--- src/rtl/wb_stage.sv ---
// wb_stage: writeback stage of the 5-stage pipeline.
// This stage takes the MEM-stage latch directly. It owns the 32-entry
// architectural register file, commits register writes, counts retired
// instructions and tracks the PC of the last retired instruction. A
// RUN/HALTED/ERROR state machine freezes all of that architectural state
// when a halt instruction retires or when a bus-canary mismatch is seen.
//
// Ports:
//   clk             - pipeline clock
//   reset           - asynchronous, active-low reset
//   from_MEM_latch  - {inst, PC, op_I, inst_count, reg_dest, result, wr_reg, bus_canary}
//   rs1_idx/rs2_idx - DE-stage read port indices
//   rs1_val/rs2_val - combinational read data, with same-cycle write bypass
//   from_WB_to_DE   - {commit_wr, reg_dest, result}
//   from_WB_to_AGEX - {commit_wr, reg_dest}
//   retired_count   - number of retired instructions (wraps)
//   last_pc         - PC of the most recently retired instruction
//   halted          - high in the HALTED state
//   canary_err      - high in the ERROR state

`ifndef WB_STAGE_DEFS
`define WB_STAGE_DEFS
`define DBITS 32
`define INSTBITS 32
`define OPBITS 8
`define CANARY_BITS 16
`define BUS_CANARY_VALUE 16'hCAFE
`define MEM_latch_WIDTH (`INSTBITS + `DBITS + `OPBITS + `DBITS + 5 + `DBITS + 1 + `CANARY_BITS)
`define from_WB_to_DE_WIDTH (1 + 5 + `DBITS)
`define from_WB_to_AGEX_WIDTH (1 + 5)
`endif

module wb_stage #(
  parameter logic [`INSTBITS-1:0]    HALT_INST    = 32'h0000_0073,
  parameter logic [`CANARY_BITS-1:0] CANARY_VALUE = `BUS_CANARY_VALUE,
  parameter int unsigned             NUM_REGS     = 32
) (
  input  logic                              clk,
  input  logic                              reset,
  input  logic [`MEM_latch_WIDTH-1:0]       from_MEM_latch,
  input  logic [4:0]                        rs1_idx,
  input  logic [4:0]                        rs2_idx,
  output logic [`DBITS-1:0]                 rs1_val,
  output logic [`DBITS-1:0]                 rs2_val,
  output logic [`from_WB_to_DE_WIDTH-1:0]   from_WB_to_DE,
  output logic [`from_WB_to_AGEX_WIDTH-1:0] from_WB_to_AGEX,
  output logic [`DBITS-1:0]                 retired_count,
  output logic [`DBITS-1:0]                 last_pc,
  output logic                              halted,
  output logic                              canary_err
);

  typedef enum logic [1:0] {RUN, HALTED, ERROR} state_e;

  // Latch fields
  logic [`INSTBITS-1:0]    inst;
  logic [`DBITS-1:0]       pc;
  logic [`OPBITS-1:0]      op_i;
  logic [`DBITS-1:0]       inst_count;
  logic [4:0]              reg_dest;
  logic [`DBITS-1:0]       result;
  logic                    wr_reg;
  logic [`CANARY_BITS-1:0] bus_canary;

  assign {inst, pc, op_i, inst_count, reg_dest, result, wr_reg, bus_canary} = from_MEM_latch;

  // inst_count travels with the latch for debug only; it is not used here.
  logic unused_inst_count;
  assign unused_inst_count = ^inst_count;

  state_e                  state_q, state_d;
  logic [`DBITS-1:0]       regs_q [NUM_REGS];
  logic [`DBITS-1:0]       retired_count_q;
  logic [`DBITS-1:0]       last_pc_q;

  logic valid, canary_ok, retire, commit_wr;

  assign valid     = (op_i != '0);
  assign canary_ok = (bus_canary == CANARY_VALUE);
  // Gating with reset keeps commit_wr (and therefore the bypass and the
  // forwarded commit fields) low while reset is held.
  assign retire    = reset && valid && (state_q == RUN) && canary_ok;
  assign commit_wr = retire && wr_reg && (reg_dest != '0);

  // Next-state logic; ERROR takes priority over HALTED.
  always_comb begin
    state_d = state_q;
    case (state_q)
      RUN: begin
        if (valid) begin
          if (!canary_ok)             state_d = ERROR;
          else if (inst == HALT_INST) state_d = HALTED;
        end
      end
      default: state_d = state_q;
    endcase
  end

  always_ff @(posedge clk or negedge reset) begin
    if (!reset) begin
      state_q         <= RUN;
      regs_q          <= '{default: '0};
      retired_count_q <= '0;
      last_pc_q       <= '0;
    end else begin
      state_q <= state_d;
      if (retire) begin
        retired_count_q <= retired_count_q + `DBITS'(1);
        last_pc_q       <= pc;
      end
      if (commit_wr) regs_q[reg_dest] <= result;
    end
  end

  // Read ports: x0 is hard zero, then same-cycle write-through, then the array.
  always_comb begin
    rs1_val = '0;
    if (rs1_idx != '0) begin
      if (commit_wr && (reg_dest == rs1_idx)) rs1_val = result;
      else                                    rs1_val = regs_q[rs1_idx];
    end
  end

  always_comb begin
    rs2_val = '0;
    if (rs2_idx != '0) begin
      if (commit_wr && (reg_dest == rs2_idx)) rs2_val = result;
      else                                    rs2_val = regs_q[rs2_idx];
    end
  end

  assign from_WB_to_DE   = {commit_wr, reg_dest, result};
  assign from_WB_to_AGEX = {commit_wr, reg_dest};
  assign retired_count   = retired_count_q;
  assign last_pc         = last_pc_q;
  assign halted          = (state_q == HALTED);
  assign canary_err      = (state_q == ERROR);

endmodule

--- config.mk ---
export PLATFORM = ihp-sg13g2
export DESIGN_NAME = wb_stage
export DESIGN_NICKNAME = d
export VERILOG_FILES = /design/src/rtl/wb_stage.sv
export SDC_FILE = /design/constraint.sdc
export NUM_CORES = 2
export LEC_CHECK = 0
export BUFFER_PORTS_ARGS = -buffer_cell sg13g2_buf_2
export CORE_MARGIN = 25
export CORE_UTILIZATION = 53
export CTS_BUF_LIST = sg13g2_buf_4 sg13g2_buf_8 sg13g2_buf_16
export CTS_CLUSTER_DIAMETER = 50
export DETAILED_ROUTE_END_ITERATION = 12
export PLACE_DENSITY = 0.76
export SYNTH_ARGS = -nofsm -noshare
export SYNTH_HDL_FRONTEND = slang
export SYNTH_SLANG_ARGS = --single-unit
--- constraint.sdc ---
create_clock -name clk -period 1.6 [get_ports clk]
set_input_delay 0.24 -clock clk [delete_from_list [all_inputs] [get_ports clk]]
set_output_delay 0.24 -clock clk [all_outputs]
set_load 0.005 [all_outputs]
==> out/results.tsv <==
stage	metric	value	unit
sta	finalCriticalPeriod	2.26	ns
logic_synthesis	syn-num-nets	4433	
die	start_util	53.7	%
logic_synthesis	yosysUniqueCellTypes	39	
final_layout	drive_gt1_share	24.0	%
logic_synthesis	synth_warnings	1	
sta	clock.fmax	0.443	GHz
die	die_height	497	um
global_routing	antenna_found_initial	0	
status	status	finished with violations	
sta	final.setup_skew	0.0103	ns
clock_tree	clk_pin_slew	0.02	ns
global_routing	grt_pass1_vias	43888	
placed_design	place_ws	-0.717	ns
job	maxCapViolCount	0	
sta	setup_ws	-0.657	ns
route	drt-initial-drc-count	3933	
final_layout	area_growth	27.4	%
power_and_ir_drop	p_leak	5360	nW
sta	tightest_slew	0.408	ns
placed_design	port_buffers	311	
clock_tree	cts_buffers	210	
global_routing	grt_max_degree	17	
worst_setup_path	cp_slowest_stage_delay	0.39	ns
worst_setup_path	path_common_cell	buf_2	
global_routing	grtUsagemetal2	34.2	%
die	die_area	247000	um2
worst_setup_path	worstPathArrival	2.02	ns
final_layout	layoutNonFillerInstCount	5689	
die	core	198000	um2
final_layout	fin_nets	5772	
global_routing	grt.busiest_layer	Metal2	
clock_tree	root_buffer	buf_16	
route	post-route-drc-count	0	
clock_tree	clk_latency	0.43	ns
power_and_ir_drop	ir_drop	0.00732	V
sta	fanout_violations	1	
logic_synthesis	avgSynthCellArea	24.9	um2
global_routing	grt_pass1_wl	402	mm
sta	slew_violations	0	
global_routing	grt_overflow_total	0	
worst_setup_path	crit_path_end_kind	output port	
clock_tree	cts_buffer_depth	4	
final_layout	num_antenna_cells	0	
clock_tree	htreeDepth	5	
sta	period_share	141	%
die	ios	344	
logic_synthesis	synth_seq_cells	1058	
route	firstDrtPassIters	5	
worst_hold_path	hp-class	input port to flop	
sta	relSlewSlack	83.7	%
worst_setup_path	start_kind	input port	
global_routing	grt_use_metal4	1.02	%
clock_tree	cts_sinks	1058	
worst_setup_path	worstPathRequired	1.36	ns
worst_setup_path	critPathMaxFanout	5	
global_routing	grt_use_metal3	23.2	%
sta	finalSetupViolations	783	
logic_synthesis	synthCells	4263	
logic_synthesis	seq_area_frac_synth	48.9	%
clock_tree	cts_tree	done	
worst_setup_path	reg2reg_depth	12	
worst_setup_path	setup.worst_path.class	input port to output port	
die	n_tap_cell	0	
die	dieWidth	497	um
logic_synthesis	synth.cell_area	106000	um2
sta	finalHoldViolations	0	
route	via_per_inst	7.86	
placed_design	dp.cells	5250	
route	routed_wl	293	mm
die	rows	117	
power_and_ir_drop	p_per_area	529	nW/um2
worst_setup_path	crit_chain	buf_2, nor2b_1, nor2b_1, buf_8, buf_8, a221oi_1, a221oi_1, nand3b_1, o21ai_1, buf_2, buf_2	
status	violations	max-fanout violations, negative setup slack	
worst_hold_path	hold-path-cell-count	2	
worst_setup_path	critical_path.slowest_cell	a221oi_1	
route	via_count	44732	
route	ant_nets	0	
sta	rsz0062_at_grt	yes	
power_and_ir_drop	finalPower	71.5	mW
route	wl_per_cell	51.5	um
placed_design	hpwl	211	mm
global_routing	grt.total_usage	14.4	%
placed_design	place.gp.congestion	0.534	
## layer usage
layer | routed length [um] | share of wire, %
Metal3 | 128000 | 44
Metal2 | 141000 | 48
Metal5 | 1220 | 0.42
Metal4 | 22600 | 7.7
## cell type report
type / count / area (um2)
inverter: 60 / 327
timing repair buffer: 1692 / 24700
multi-input combinational: 2580 / 47300
clock buffer: 246 / 10600
fill: 7588 / 62500
clock inverter: 53 / 356
sequential: 1058 / 51800
## cell families after synthesis
kind of cell | after synthesis | synth area share, %
AND/OR/NAND/NOR | 611 | 5.21
AO/OA/AOI/OAI | 345 | 3.55
flip-flops | 1058 | 48.9
multiplexers | 1582 | 35.1
buffers and inverters | 625 | 6.66
XOR/XNOR | 42 | 0.575
## cell usage after synthesis, drive strengths merged
master / count / share of area (%)
a21o: 14 / 0.17
a21oi: 22 / 0.19
a221oi: 90 / 1.2
a22oi: 49 / 0.50
and2: 13 / 0.11
and3: 5 / 0.060
and4: 2 / 0.029
buf: 565 / 6.3
dfrbpq: 1058 / 49
inv: 60 / 0.31
mux2: 1152 / 20
mux4: 430 / 15
nand2: 83 / 0.58
nand2b: 118 / 1.0
nand3: 64 / 0.55
nand3b: 9 / 0.11
nand4: 25 / 0.26
nor2: 159 / 1.2
nor2b: 22 / 0.19
nor3: 26 / 0.24
nor4: 60 / 0.66
o21ai: 170 / 1.5
or2: 15 / 0.13
or3: 10 / 0.12
xnor2: 32 / 0.44
xor2: 10 / 0.14
## flip-flops by register name, indices dropped and copies added, names as in the netlist
name / cells
regs_q: 992
last_pc: 32
retired_count: 32
state_q: 2
## layout by cell type, fill, tap and decap left out, types with 10 or more instances in the layout
cell           count
mux2_1          1152
dfrbpq_1        1056
buf_1            628
buf_2            521
mux4_1           430
buf_16           383
buf_8            295
o21ai_1          170
nor2_1           135
nand2b_1         108
a221oi_1          90
inv_1             86
buf_4             75
nand2_1           72
nand3_1           64
nor4_1            51
a22oi_1           49
dlygate4sd3_1     36
xnor2_1           32
nand4_1           25
nor2_2            24
nor2b_1           22
nor3_1            22
inv_2             22
a21oi_1           20
or2_1             15
and2_1            13
a21o_1            13
nand2_2           11
nand2b_2          10
xor2_1            10
## where the power goes
group	internal, mW	switching (mW)	total, mW
sequential	35.8	0.0000425	35.8
combinational	2.35	2.33	4.68
clock	21.4	9.60	31.0
## worst max-delay path: cells and delay by family
family | cells | cell delay (ns)
buffers and inverters | 5 | 0.56
AND/OR/NAND/NOR | 3 | 0.61
AO/OA/AOI/OAI | 3 | 0.62
## final timing paths
| path | start | slack, ns | to |
|---|---|---|---|
| max | rs2_idx[1] | -0.66 | rs2_val[10] |
| min | from_MEM_latch[48] | 0.09 | regs_q[671] |
| max reg2reg | state_q[1] | -0.13 | regs_q[151] |
| min reg2reg | retired_count[31] | 0.28 | retired_count[31] |
| max in group asynchronous | reset | 0.17 | regs_q[404] |
| min in group asynchronous | reset | 0.42 | regs_q[351] |
## metrics by stage
step / util, % / cell area, um2 / TNS [ns] / hold slack (ns)
finish: 68.4 / 135000 / -58.56 / 0.0912
global route: 68.4 / 135000 / -164.10 / 0.0106
CTS: 67.5 / 133000 / -54.40 / 0.00294
detailed placement: 60.3 / 119000 / -373.94 / 0.273
global placement: 60.3 / 119000 / -335.52 / 0.267
floorplan: - / 106000 / 0 / 0.264
## what timing repair did
item / in CTS / in global routing
endpoints found under the setup margin: 941 / 1056
endpoints found under the hold margin: 42 / 0
pin swaps: 30 / 23
hold buffers: 36 / 0
setup buffers: 59 / 63
resized for setup: 193 / 119
(Power assumes the default switching activity.)
